File: src/rtl/button_pkg.sv
// Shared types and constants for the pushbutton debouncer.
// Optional feature macro used by button_debounce: LONG_PRESS_EN.
package button_pkg;

    typedef enum logic [1:0] {
        IDLE,
        PRESS_WAIT,
        PRESSED,
        RELEASE_WAIT
    } button_state_t;

    localparam int PRESS_COUNT_W = 8;

endpackage

File: src/rtl/button_debounce_sync_2ff.sv
// Generic two-flop synchronizer for a single-bit asynchronous input.
// RESET_VALUE sets the level both flops take while reset is asserted.
module sync_2ff #(
    parameter logic RESET_VALUE = 1'b0
) (
    input  logic clk,
    input  logic rstN,
    input  logic d,
    output logic q
);

    logic meta;

    // Two back-to-back flops give the first stage a full cycle to resolve.
    always_ff @(posedge clk or negedge rstN) begin
        if (!rstN) begin
            meta <= RESET_VALUE;
            q    <= RESET_VALUE;
        end else begin
            meta <= d;
            q    <= meta;
        end
    end

endmodule

File: src/rtl/button_debounce.sv
// Debounced pushbutton: synchronizes a raw bouncing pin, accepts a level
// change only after DEBOUNCE_CYCLES stable samples, and emits press,
// release and long-press pulses plus a wrapping press counter.
// Optional feature macro: LONG_PRESS_EN (hold counter and long_press).
// The release event is named release_pulse because release is a
// reserved word in SystemVerilog.
module button_debounce
    import button_pkg::*;
#(
    parameter int DEBOUNCE_CYCLES   = 650000,
    parameter int LONG_PRESS_CYCLES = 65000000,
    parameter int ACTIVE_LOW        = 0
) (
    input  logic                     clk,
    input  logic                     rstN,
    input  logic                     button_in,
    output logic                     button_state,
    output logic                     press,
    output logic                     release_pulse,
    output logic                     long_press,
    output logic [PRESS_COUNT_W-1:0] press_count
);

    localparam int SW = $clog2(DEBOUNCE_CYCLES + 1);
    localparam logic [SW-1:0] STABLE_LAST = SW'(DEBOUNCE_CYCLES - 1);
    localparam logic [SW-1:0] STABLE_ONE  = SW'(1);

    if (DEBOUNCE_CYCLES < 2 || DEBOUNCE_CYCLES > (1 << 24)) begin : g_bad_debounce
        $error("button_debounce: DEBOUNCE_CYCLES out of range 2..2^24");
    end

    button_state_t state;
    logic [SW-1:0] stable_cnt;
    logic          pin_level;
    logic          sync_in;
    logic          enter_pressed;

    assign pin_level = (ACTIVE_LOW != 0) ? ~button_in : button_in;

    sync_2ff #(
        .RESET_VALUE(1'b0)
    ) u_sync (
        .clk (clk),
        .rstN(rstN),
        .d   (pin_level),
        .q   (sync_in)
    );

    assign enter_pressed = (state == PRESS_WAIT) && sync_in && (stable_cnt == STABLE_LAST);

    // Debounce FSM with registered level, press/release pulses and press counter.
    always_ff @(posedge clk or negedge rstN) begin
        if (!rstN) begin
            state         <= IDLE;
            stable_cnt    <= '0;
            button_state  <= 1'b0;
            press         <= 1'b0;
            release_pulse <= 1'b0;
            press_count   <= '0;
        end else begin
            press         <= 1'b0;
            release_pulse <= 1'b0;
            case (state)
                IDLE: begin
                    if (sync_in) begin
                        state      <= PRESS_WAIT;
                        stable_cnt <= STABLE_ONE;
                    end
                end
                PRESS_WAIT: begin
                    if (!sync_in) begin
                        state <= IDLE;
                    end else if (stable_cnt == STABLE_LAST) begin
                        state        <= PRESSED;
                        press        <= 1'b1;
                        button_state <= 1'b1;
                        press_count  <= press_count + PRESS_COUNT_W'(1);
                    end else begin
                        stable_cnt <= stable_cnt + STABLE_ONE;
                    end
                end
                PRESSED: begin
                    if (!sync_in) begin
                        state      <= RELEASE_WAIT;
                        stable_cnt <= STABLE_ONE;
                    end
                end
                RELEASE_WAIT: begin
                    if (sync_in) begin
                        state <= PRESSED;
                    end else if (stable_cnt == STABLE_LAST) begin
                        state         <= IDLE;
                        release_pulse <= 1'b1;
                        button_state  <= 1'b0;
                    end else begin
                        stable_cnt <= stable_cnt + STABLE_ONE;
                    end
                end
                default: begin
                    state <= IDLE;
                end
            endcase
        end
    end

`ifdef LONG_PRESS_EN
    localparam int HW = $clog2(LONG_PRESS_CYCLES + 1);
    localparam logic [HW-1:0] HOLD_MAX  = HW'(LONG_PRESS_CYCLES);
    localparam logic [HW-1:0] HOLD_LAST = HW'(LONG_PRESS_CYCLES - 1);

    if (LONG_PRESS_CYCLES <= DEBOUNCE_CYCLES) begin : g_bad_long_press
        $error("button_debounce: LONG_PRESS_CYCLES must exceed DEBOUNCE_CYCLES");
    end

    logic [HW-1:0] hold_cnt;

    // Hold counter runs only while pressed and stable; saturation makes long_press one-shot.
    always_ff @(posedge clk or negedge rstN) begin
        if (!rstN) begin
            hold_cnt   <= '0;
            long_press <= 1'b0;
        end else begin
            long_press <= 1'b0;
            if (enter_pressed) begin
                hold_cnt <= '0;
            end else if ((state == PRESSED) && sync_in && (hold_cnt != HOLD_MAX)) begin
                hold_cnt <= hold_cnt + HW'(1);
                if (hold_cnt == HOLD_LAST) begin
                    long_press <= 1'b1;
                end
            end
        end
    end
`else
    logic unused_cfg;
    logic unused_enter;

    assign unused_cfg   = ^LONG_PRESS_CYCLES;
    assign unused_enter = enter_pressed;
    assign long_press   = 1'b0;
`endif

endmodule

File: config.mk
export PLATFORM = ihp-sg13g2
export DESIGN_NAME = button_debounce
export DESIGN_NICKNAME = d
export VERILOG_FILES = /design/src/rtl/button_pkg.sv /design/src/rtl/button_debounce_sync_2ff.sv /design/src/rtl/button_debounce.sv
export SDC_FILE = /design/constraint.sdc
export NUM_CORES = 1
export LEC_CHECK = 0
export ABC_AREA = 1
export BUFFER_PORTS_ARGS = -buffer_cell sg13g2_buf_2
export CAP_MARGIN = 20
export CORE_AREA = 20 20 100 103
export DETAILED_ROUTE_END_ITERATION = 6
export DIE_AREA = 0 0 120 123
export HOLD_SLACK_MARGIN = 0.03
export PLACE_DENSITY = 0.7
export RECOVER_POWER = 25
export SLEW_MARGIN = 40
export SYNTH_ARGS = -nofsm -noshare
export SYNTH_HDL_FRONTEND = slang
export SYNTH_SLANG_ARGS = --single-unit
File: constraint.sdc
create_clock -name clk -period 2.9 [get_ports clk]
set_clock_uncertainty 0.1 [all_clocks]
set_input_delay 0.29 -clock clk [delete_from_list [all_inputs] [get_ports clk]]
set_output_delay 0.29 -clock clk [all_outputs]
set_load 0.02 [all_outputs]
==> metrics.md, run 1 <==
| Metric | Value |
|---|---|
| Hold_buf cts | 0 |
| Worst hold stages | 0 |
| Worst setup EP type | register |
| Worst slew pin tran | approximately 0.36 ns |
| Tapcell count | 0 |
| Largest net degree at the start of global routing | 9 |
| Multi-input gate area | 0.001198 mm2 |
| Gr usage total | 4.747% |
| Drt pass-1 iters | 4 |
| Sink Count | 35 |
| Yosys top cell area share | 54.97% |
| Worst hold-check path type | register to register |
| Synthesized instance count | 193 |
| Die Height | 123 um |
| Routed vias/inst | 6.155 |
| CTS max path bufs | 2 |
| Root Driver | buf_4 |
| Gp weighted congestion | 0.4760 |
| Req. time, crit path | 2.90 ns |
| Port Buffers | 13 |
| Initial Util | about half |
| DR DRC count | 0 |
| Hold Path Origin | u_sync.meta |
| Routed wl Metal3 | 2.059 mm |
| Die Width | 120 um |
| Crit path launch type | register |
| Yosys warnings | 1 |
| Core area | between 0.006 and 0.007 mm2 |
| Vias in the first global route | about 1400 |
| Yosys cell types | 25 |
| Hold Fails Final Rpt | 0 |
| H-tree levels | 3 |
| Antenna violations before repair | 0 |
| Fillers | ~370 |
| FF/Latch Area | 0.001715 mm2 |
| Clock Latency Late Sink | 0.22 ns |
| Synth area leaders | dfrbpq_1 55%, inv_1 5.2%, nand2_1 4.9% |
| Most frequent cells in the layout | 35 x inv_1, 35 x dfrbpq_1, 21 x nand2_1 |
| Unrepaired setup endpoints after global routing | no |
| Synth Area per Inst | 16.16 um2 |
| Wire length on Metal4 | 112 um |
| WL/cell | 20.93 um |
| Synthesized net count | 196 |
| Slowest cell on the critical path | dfrbpq_1 |
| R2r setup slk | 1.26 ns |
| FF+latch count, synth | 35 |
| First-pass GRT wire length | 7.848 mm |
| Final setup viols | 0 |
| Slew margin rel. | 85.77% |
| Area leader, netlist | dfrbpq_1 |
| Lkg Pwr | 190.9 nW |
| Period minus WS final | around 1.6 ns |
| Number of buffers created by CTS | 9 |
| Area grow syn2layout | 10.24% |
| Vias post-DR | 1391 |
| Final WL | 4.730 mm |
| Final worst slack | 1.263 ns |
| Number of nets in the layout | roughly 230 |
| Max-cap violation count | 0 |
| Die area | roughly 0.015 mm2 |
| Wire length on Metal2 | 2.559 mm |
| Hold Path Sink | u_sync.q |
| Crit path cell chain | nand2_2 > nor2_2 > inv_1 > nor4_1 > a21oi_2 > buf_1 > inv_1 > nor2_1 > nand2_1 > inv_1 > o21ai_1 > a21oi_1 |
| Share of cells above drive strength 1 | roughly an eighth |
| DR iter-0 viols | a little under 80 |
| Most used cell, CP | inv_1 |
| Congestion Overflow GR | 0 |
| Post-CTS setup buffers | 0 |
| Post-CTS resize count | 0 |
| CTS tree | built |
| WS Path Type | register to register |
| Diodes inserted | 0 |
| Row count | 21 |
| Worst vdd ir | 0.0009782 V |
| Max-fanout violation count | 0 |
| Crit path arrival time | 1.63 ns |
| Pre-CTS setup slack | 1.291 ns |
| Sequential area share after synthesis | 54.97% |
| Worst R2R End | stable_cnt[9] |
| Slew Viols, Final | 0 |
| Fmax | ~0.6 GHz |
| Worst-path clk slew | 0.04 ns |
| Tcrit/Tclk final | 56.44% |
| Critical-path maximum fanout | 8 |
| Final Total Pwr | 926.4 uW |
| TNS Setup | 0 ns |
| Post-synthesis cell area | 0.003119 mm2 |
| Largest stage delay on the critical path | 0.21 ns |
| Reg2reg start | stable_cnt[1] |
| R2R cell count | 12 |
| DP HPWL | between 3 and 4 mm |
| Top Ports | 15 |
| Status | finished clean |
| Pwr per Cell Area | 269.4 mW/mm2 |
| Routed Antenna Nets | 0 |
==> layer usage <==
| layer | track usage, % | up-vias | part of all wire (%) |
|---|---|---|---|
| Metal3 | 7.666 | 34 | 44 |
| Metal2 | 11.75 | 613 | 54 |
| Metal4 | 0 | 0 | 2.4 |
| Metal1 | - | 744 | - |
| Metal5 | 0 | - | 0 |
==> Yosys cell counts <==
| cell type | number |
|---|---|
| dfrbpq_1 | 35 |
| inv_1 | 30 |
| nand2_1 | 21 |
| nor2_1 | 16 |
| nand4_1 | 14 |
| nor3_1 | 14 |
| o21ai_1 | 12 |
| nand3_1 | 8 |
| a21oi_1 | 6 |
| xnor2_1 | 5 |
| a221oi_1 | 4 |
| nor2b_1 | 4 |
| nor4_1 | 4 |
| buf_1 | 3 |
| nor3_2 | 3 |
| xor2_1 | 3 |
| and3_1 | 2 |
| nand2_2 | 2 |
| a21o_1 | 1 |
| a21oi_2 | 1 |
| buf_4 | 1 |
| nand3b_1 | 1 |
| nor2_2 | 1 |
| nor2b_2 | 1 |
| tielo | 1 |
==> kinds of logic (layout without fill, tap and decap cells) <==
| logic type | Yosys count | count (layout) | share of synthesized area, % |
|---|---|---|---|
| and+or+nand+nor | 91 | 91 | 26.70 |
| DFF | 35 | 35 | 54.97 |
| other | 1 | 1 | 0.2327 |
| buffers and inverters | 34 | 67 | 6.399 |
| xor gates and xnor gates | 8 | 8 | 3.723 |
| AOI/OAI and AO/OA | 24 | 24 | 7.970 |
==> worst max path at each step <==
stage             startpoint              to  slack (ns)  depth (start not counted)
2_1_floorplan  stable_cnt[1]  stable_cnt[19]        1.57                         10
3_3_place_gp   stable_cnt[1]   stable_cnt[9]        1.27                         12
3_5_place_dp   stable_cnt[1]   stable_cnt[9]        1.29                         12
4_1_cts        stable_cnt[1]   stable_cnt[9]        1.27                         12
5_1_grt        stable_cnt[1]   stable_cnt[9]        1.11                         12
6_report       stable_cnt[1]   stable_cnt[9]        1.26                         12
==> layout make-up <==
cell class              count  area share, %
tie cells                   1         0.2111
flip-flops and latches     35          49.87
clock inverters             5         0.7916
multi-input cells         123          34.83
clock buffers               9          3.799
inverters                  30          4.749
repair buffers             23          5.752
==> critical path, delay by kind of cell, from the launching register on <==
| kind | cells | cell delay, ns |
|---|---|---|
| compound gates | 3 | 0.33 |
| buf+inv | 4 | 0.38 |
| flops | 1 | 0.21 |
| simple gates | 5 | 0.50 |
==> state kept, by name, summed over array words and instances, names as in the netlist <==
register	flops
press	1
u_sync.meta	1
u_sync.q	1
button_state	1
state	2
press_count	8
release_pulse	1
stable_cnt	20
==> where the power goes <==
group	switching, mW	internal, mW
registers	0.00492	0.662
clock network	0.114	0.119
logic	0.0187	0.00814
==> per-stage QoR <==
stage                     cell area (um2)  hold slack [ns]  util [%]  cells
final                                3438          0.09516     54.36    226
after global routing                 3438          0.09828     54.36    226
after CTS                            3424          0.04313     54.13    225
after detailed placement             3266          0.08477     51.64    211
after global placement               3266          0.08494     51.64    211
after floorplan                      3119          0.08358         -    193
(Power assumes the default switching activity.)
==> inputs of run 2 (changes only) <==
Settings changed: PLACE_DENSITY 0.7 to 0.73.
Clock period 2.9 ns to 1.35 ns, I/O delays scaled along.
==> run 2 against run 1 <==
Compared with the run above: the run now ends with negative setup slack unresolved; worst setup slack got worse by 1.4 ns; die area did not move; register-to-register slack got worse by 1.4 ns; critical path depth rose by 1; first-iteration DRC count rose by 82%; non-clock buffer count rose by 85.
==> metrics.md, run 2 (synthesized netlist as in run 1, its figures left out) <==
| Metric | Value |
|---|---|
| Worst setup EP type | register |
| Area grow syn2layout | 36.65% |
| GRT Metal3 Usage | 8.600% |
| GRT busiest layer | Metal2 |
| Die Height | around 120 um |
| Top Ports | 15 |
| Slew Viols, Final | 0 |
| Slowest cell on the critical path | dfrbpq_2 |
| Status | finished with violations |
| Initial Util | 49.31% |
| Largest stage delay on the critical path | 0.19 ns |
| Most used cell, CP | buf_1 |
| Fmax | 0.6758 GHz |
| Worst hold-check path type | register to register |
| DR DRC count | 0 |
| Slew margin rel. | 90.92% |
| Hold Path Origin | u_sync.meta |
| WL/cell | 21.38 um |
| H-tree levels | 3 |
| Metal2 Use GR | 16.90% |
| Critical-path maximum fanout | 3 |
| Port Buffers | 13 |
| Gr usage total | 6.235% |
| Crit path arrival time | 1.48 ns |
| First-pass GRT wire length | roughly 10 mm |
| Final Core Density | between 60% and 70% |
| Period minus WS final | between 1 and 1.5 ns |
| Pwr per Cell Area | 478.4 mW/mm2 |
| Sink Count | 35 |
| DP HPWL | 4.422 mm |
| Max-fanout violation count | 0 |
| Commonest non-fill, non-tap cell in the layout | buf_1 |
| R2r setup slk | -0.13 ns |
| Number of buffers created by CTS | 9 |
| Number of nets in the layout | 311 |
| Largest regs | stable_cnt: 20 flops, press_count: 8 flops, state: 2 flops |
| Diodes inserted | 0 |
| Violated checks | negative setup slack |
| R2R cell count | 13 |
| Buf+Inv Stages, Crit Path | 8 |
| DR iter-0 viols | 144 |
| FF/Latch Area | ~0.0017 mm2 |
| Pre-CTS setup slack | -0.1513 ns |
| Vias in the first global route | between 1500 and 2000 |
| Largest net degree at the start of global routing | 9 |
| Hold Path Sink | u_sync.q |
| Final worst slack | -0.1298 ns |
| CTS tree | built |
| WS Path Type | register to register |
| Drt pass-1 iters | 4 |
| Die Width | roughly 120 um |
| Congestion Overflow GR | 0 |
| Reg2reg start | stable_cnt[1] |
| Tapcell count | 0 |
| Crit path launch type | register |
| Final Total Pwr | ~2.0 mW |
| Worst R2R End | stable_cnt[7] |
| Delay-heaviest family, CP | buffers and inverters |
| Worst-path clk slew | 0.04 ns |
| Most frequent cells in the layout | 85 x buf_1, 30 x dfrbpq_1, 27 x inv_1 |
| Hold Fails Final Rpt | 0 |
| Vias post-DR | 1788 |
| Max-cap violation count | 0 |
| Lkg Pwr | 152.2 nW |
| Fillers | 316 |
| Gp weighted congestion | 0.4633 |
| Root Driver | buf_4 |
| Clock Latency Late Sink | 0.23 ns |
| Setup crit start | stable_cnt[1] |
| Final setup viols | 28 |
| Crit path cell chain | nand2_2 > nor2_2 > nand4_1 > buf_1 > buf_1 > buf_1 > buf_1 > buf_1 > buf_1 > buf_1 > inv_2 > a21oi_2 > nor3_2 |
| Worst slew pin tran | 0.2277 ns |
| Worst vdd ir | 0.004494 V |
| Metal4 global-route usage | 0.4083% |
| Req. time, crit path | between 1 and 1.5 ns |
| Antenna violations before repair | 0 |
| Core area | between 0.006 and 0.007 mm2 |
| CTS max path bufs | 2 |
| Top reg by flops | stable_cnt |
| Row count | 21 |
| Multi-input gate area | 0.001306 mm2 |
| Tcrit/Tclk final | 109.6% |
| WHS | 0.09603 ns |
| Share of cells above drive strength 1 | approximately 22% |
| Routed vias/inst | 5.749 |
| Largest register FFs | 20 |
| Routed Antenna Nets | 0 |
| Die area | 0.01476 mm2 |
| Final WL | roughly 6.7 mm |
| Unrepaired setup endpoints after global routing | yes |
| Worst hold stages | 0 |
## run 2: how the worst max path moves through the flow
stage / to / slack [ns] / cells after the start
floorplan: stable_cnt[19] / 0.02 / 10
global placement: press_count[4] / -0.11 / 9
detailed placement: press_count[4] / -0.15 / 9
CTS: stable_cnt[19] / -0.05 / 10
global route: press_count[4] / -0.25 / 10
finish: stable_cnt[7] / -0.13 / 13
## run 2: per-layer routing
layer   share of wire (%)  wire length, um
Metal2                 57             3792
Metal3                 37             2430
Metal4                6.4              427
Metal5                  0                0
## run 2: power breakdown
part           switching (mW)  internal, mW
Sequential            0.00763          1.42
Clock                   0.253         0.255
Combinational          0.0600        0.0389
Total                   0.321          1.72
## run 2: worst register-to-register path: stages (launching register included)
cell and delay [ns]:
dfrbpq_2 0.19, nand2_2 0.07, nor2_2 0.09, nand4_1 0.18
buf_1 0.11, buf_1 0.07, buf_1 0.07, buf_1 0.07
buf_1 0.07, buf_1 0.07, buf_1 0.08, inv_2 0.04
a21oi_2 0.06, nor3_2 0.07
## run 2: timing repair
action | CTS | global route
setup buffers | 20 | 7
pin swaps | 6 | 9
endpoints found under the hold margin | 1 | 1
hold buffers | 1 | 1
cloned | 0 | 0
gates resized for setup | 16 | 23
setup endpoints to repair | 22 | 28
## run 2: per-stage QoR
stage / cell area, um2 / setup TNS, ns / std cells
finish: 4262 / -2.102 / 311
CTS: 4111 / -0.1993 / 303
detailed placement: 3714 / -0.8766 / 268
global placement: 3714 / -0.2510 / 268
global route: 4262 / -4.096 / 311
floorplan: 3119 / 0 / 193
## run 2: area by class of cell
class	instances	share of cell area (%)
flip-flops and latches	35	40.44
clock buffers	9	3.065
repair buffers	108	20.86
multi-input cells	123	30.65
inverters	30	4.172
clock inverters	5	0.6386
tie cells	1	0.1703
==> inputs of run 3 (changes only) <==
Settings changed: ABC_CLOCK_PERIOD_IN_PS set to 1350, CORE_AREA 20 20 100 103 to 20 20 113 93, CTS_CLUSTER_DIAMETER set to 200, DIE_AREA 0 0 120 123 to 0 0 133 113, PLACE_DENSITY 0.73 to 0.72.
==> run 3 against run 2 <==
Compared with the run above: the run still ends with negative setup slack unresolved; hold slack worse by 0.0024 ns; final cell count down 3.5%; count of clock-buffer cells in the layout unchanged; utilization grew 0.15 points; global-route usage decreased by 0.65 points; sequential cell count unchanged; worst setup slack worse by 0.059 ns; critical path type unchanged; largest power group unchanged.
==> metrics.md, run 3 (synthesized netlist as in run 1, its figures left out) <==
| Metric | Value |
|---|---|
| Status | finished with violations |
| Violated checks | negative setup slack |
| Initial Util | 49.48% |
| Hold Fails Final Rpt | 0 |
| Largest net degree at the start of global routing | 9 |
| Max-cap violation count | 0 |
| Root Driver | buf_4 |
| Crit path launch type | register |
| Routed Antenna Nets | 0 |
| Largest stage delay on the critical path | ~0.2 ns |
| Vias in the first global route | 1630 |
| Slowest cell on the critical path | nand4_1 |
| Slew Viols, Final | 0 |
| Non-Filler Instances | 300 |
| CTS tree | built |
| Area grow syn2layout | 36.47% |
| R2r setup slk | -0.19 ns |
| Die Height | between 100 and 150 um |
| Final WL | about 6.5 mm |
| DR DRC count | 0 |
| CTS max path bufs | 2 |
| Fmax | 0.6498 GHz |
| Antenna violations before repair | 0 |
| Final setup viols | 20 |
| Die area | roughly 0.015 mm2 |
| Vias post-DR | around 1700 |
| Pwr per Cell Area | 478.4 mW/mm2 |
| Number of buffers created by CTS | 9 |
| Commonest non-fill, non-tap cell in the layout | buf_1 |
| Period minus WS final | 1.539 ns |
| Tapcell count | 0 |
| Unrepaired setup endpoints after global routing | yes |
| Core area | 0.006303 mm2 |
| Placed cell count | around 270 |
| Worst slew pin tran | around 0.25 ns |
| Sink Count | 35 |
| Gp weighted congestion | 0.4745 |
| Row count | 18 |
| Largest register FFs | 20 |
| Top reg by flops | stable_cnt |
| Congestion Overflow GR | 0 |
| Final worst slack | -0.1890 ns |
| Largest regs | stable_cnt: 20 flops, press_count: 8 flops, state: 2 flops |
| First-pass GRT wire length | between 9 and 10 mm |
| WS Path Type | register to register |
| Diodes inserted | 0 |
| Share of cells above drive strength 1 | 27.00% |
| Most frequent cells in the layout | 70 x buf_1, 30 x dfrbpq_1, 29 x inv_1 |
| Clock Latency Late Sink | 0.22 ns |
| Worst vdd ir | approximately 0.0038 V |
| Crit path cell chain | nand2_2 > nor2_2 > nand4_1 > nor3_2 > nand4_1 > nor3_2 > nand4_1 > buf_1 > and3_1 |
| Port Buffers | 13 |
| Max-fanout violation count | 0 |
| WL/cell | 21.68 um |
| Critical-path maximum fanout | 3 |
| DR iter-0 viols | approximately 160 |
| WHS | 0.09360 ns |
| Top Ports | 15 |
| Worst hold-check path type | register to register |
| Gr usage total | 5.585% |
| DP HPWL | between 4 and 5 mm |
| Number of nets in the layout | 300 |
| Tcrit/Tclk final | 114.0% |
| H-tree levels | 3 |
| Most used cell, CP | nand4_1 |
| Worst-path clk slew | ~0.040 ns |
| Die Width | 133 um |
| Drt pass-1 iters | 4 |
| Worst setup EP type | register |
| Slew margin rel. | 90.02% |
| Crit path arrival time | about 1.6 ns |
| Req. time, crit path | roughly 1.4 ns |
| Lkg Pwr | 147.8 nW |
| Routed vias/inst | 5.657 |
## run 3: changes by cell type in the layout (fill, tap and decap cells not counted), moves of 3 or more
cell / previous run / this run
nand2_1: 18 / 13
nor3_1: 9 / 4
buf_1: 85 / 70
nor3_2: 8 / 13
nand2_2: 5 / 10
buf_2: 17 / 20
## run 3: final cells by class
type / instances / area [um2]
fillers: 329 / 2047
flip-flops and latches: 35 / 1724
multi-input cells: 123 / 1355
repair buffers: 97 / 838.3
inverters: 30 / 174.2
clock buffers: 9 / 130.6
clock inverters: 5 / 27.22
tie cells: 1 / 7.258
## run 3: metrics by stage
| stage | setup TNS (ns) | utilization [%] | cell area (um2) | setup slack [ns] | total power [mW] |
|---|---|---|---|---|---|
| 2_1_floorplan | 0 | - | 3119 | 0.02037 | 1.479 |
| 3_3_place_gp | -0.2740 | 58.35 | 3678 | -0.05379 | 1.521 |
| 3_5_place_dp | -0.5750 | 58.35 | 3678 | -0.1004 | 1.523 |
| 4_1_cts | -0.4931 | 62.61 | 3946 | -0.08486 | 2.016 |
| 5_1_grt | -3.660 | 67.53 | 4257 | -0.2746 | 2.088 |
| 6_report | -1.430 | 67.53 | 4257 | -0.1890 | 2.037 |
## run 3: critical path, delay by kind of cell, from the launching register on
kind                   cells  cell delay [ns]
buffers and inverters      1             0.11
AND/OR/NAND/NOR            8             1.01
flip-flops                 1             0.19
## run 3: timing repair
item | CTS | global route
endpoints found under the setup margin | 12 | 29
hold buffers | 1 | 0
resized for setup | 8 | 43
pin swaps | 3 | 19
setup buffers | 8 | 14
hold endpoints to repair | 1 | 0
## run 3: layer usage
metal | vias up | track usage, % | wire length, um | share of wire [%]
Metal3 | 54 | 9.039 | 2641 | 41
Metal4 | 0 | 0.06468 | 229 | 3.5
Metal5 | - | 0 | 0 | 0
Metal2 | 754 | 13.91 | 3634 | 56
Metal1 | 889 | - | - | -
## run 3: power breakdown
part	internal (mW)	switching [mW]	total, mW
sequential	1.43	0.00795	1.43
combinational	0.0465	0.0606	0.107
clock	0.255	0.240	0.495
total	1.73	0.309	2.04
## run 3: final timing paths
check                              startpoint             end  cells after the start
max in group asynchronous                rstN   stable_cnt[7]                      2
worst max-delay path            stable_cnt[2]  stable_cnt[18]                      9
min in group asynchronous                rstN        u_sync.q                      2
worst min-delay path              u_sync.meta        u_sync.q                      0
worst max register to register  stable_cnt[2]  stable_cnt[18]                      9
worst min register to register    u_sync.meta        u_sync.q                      0
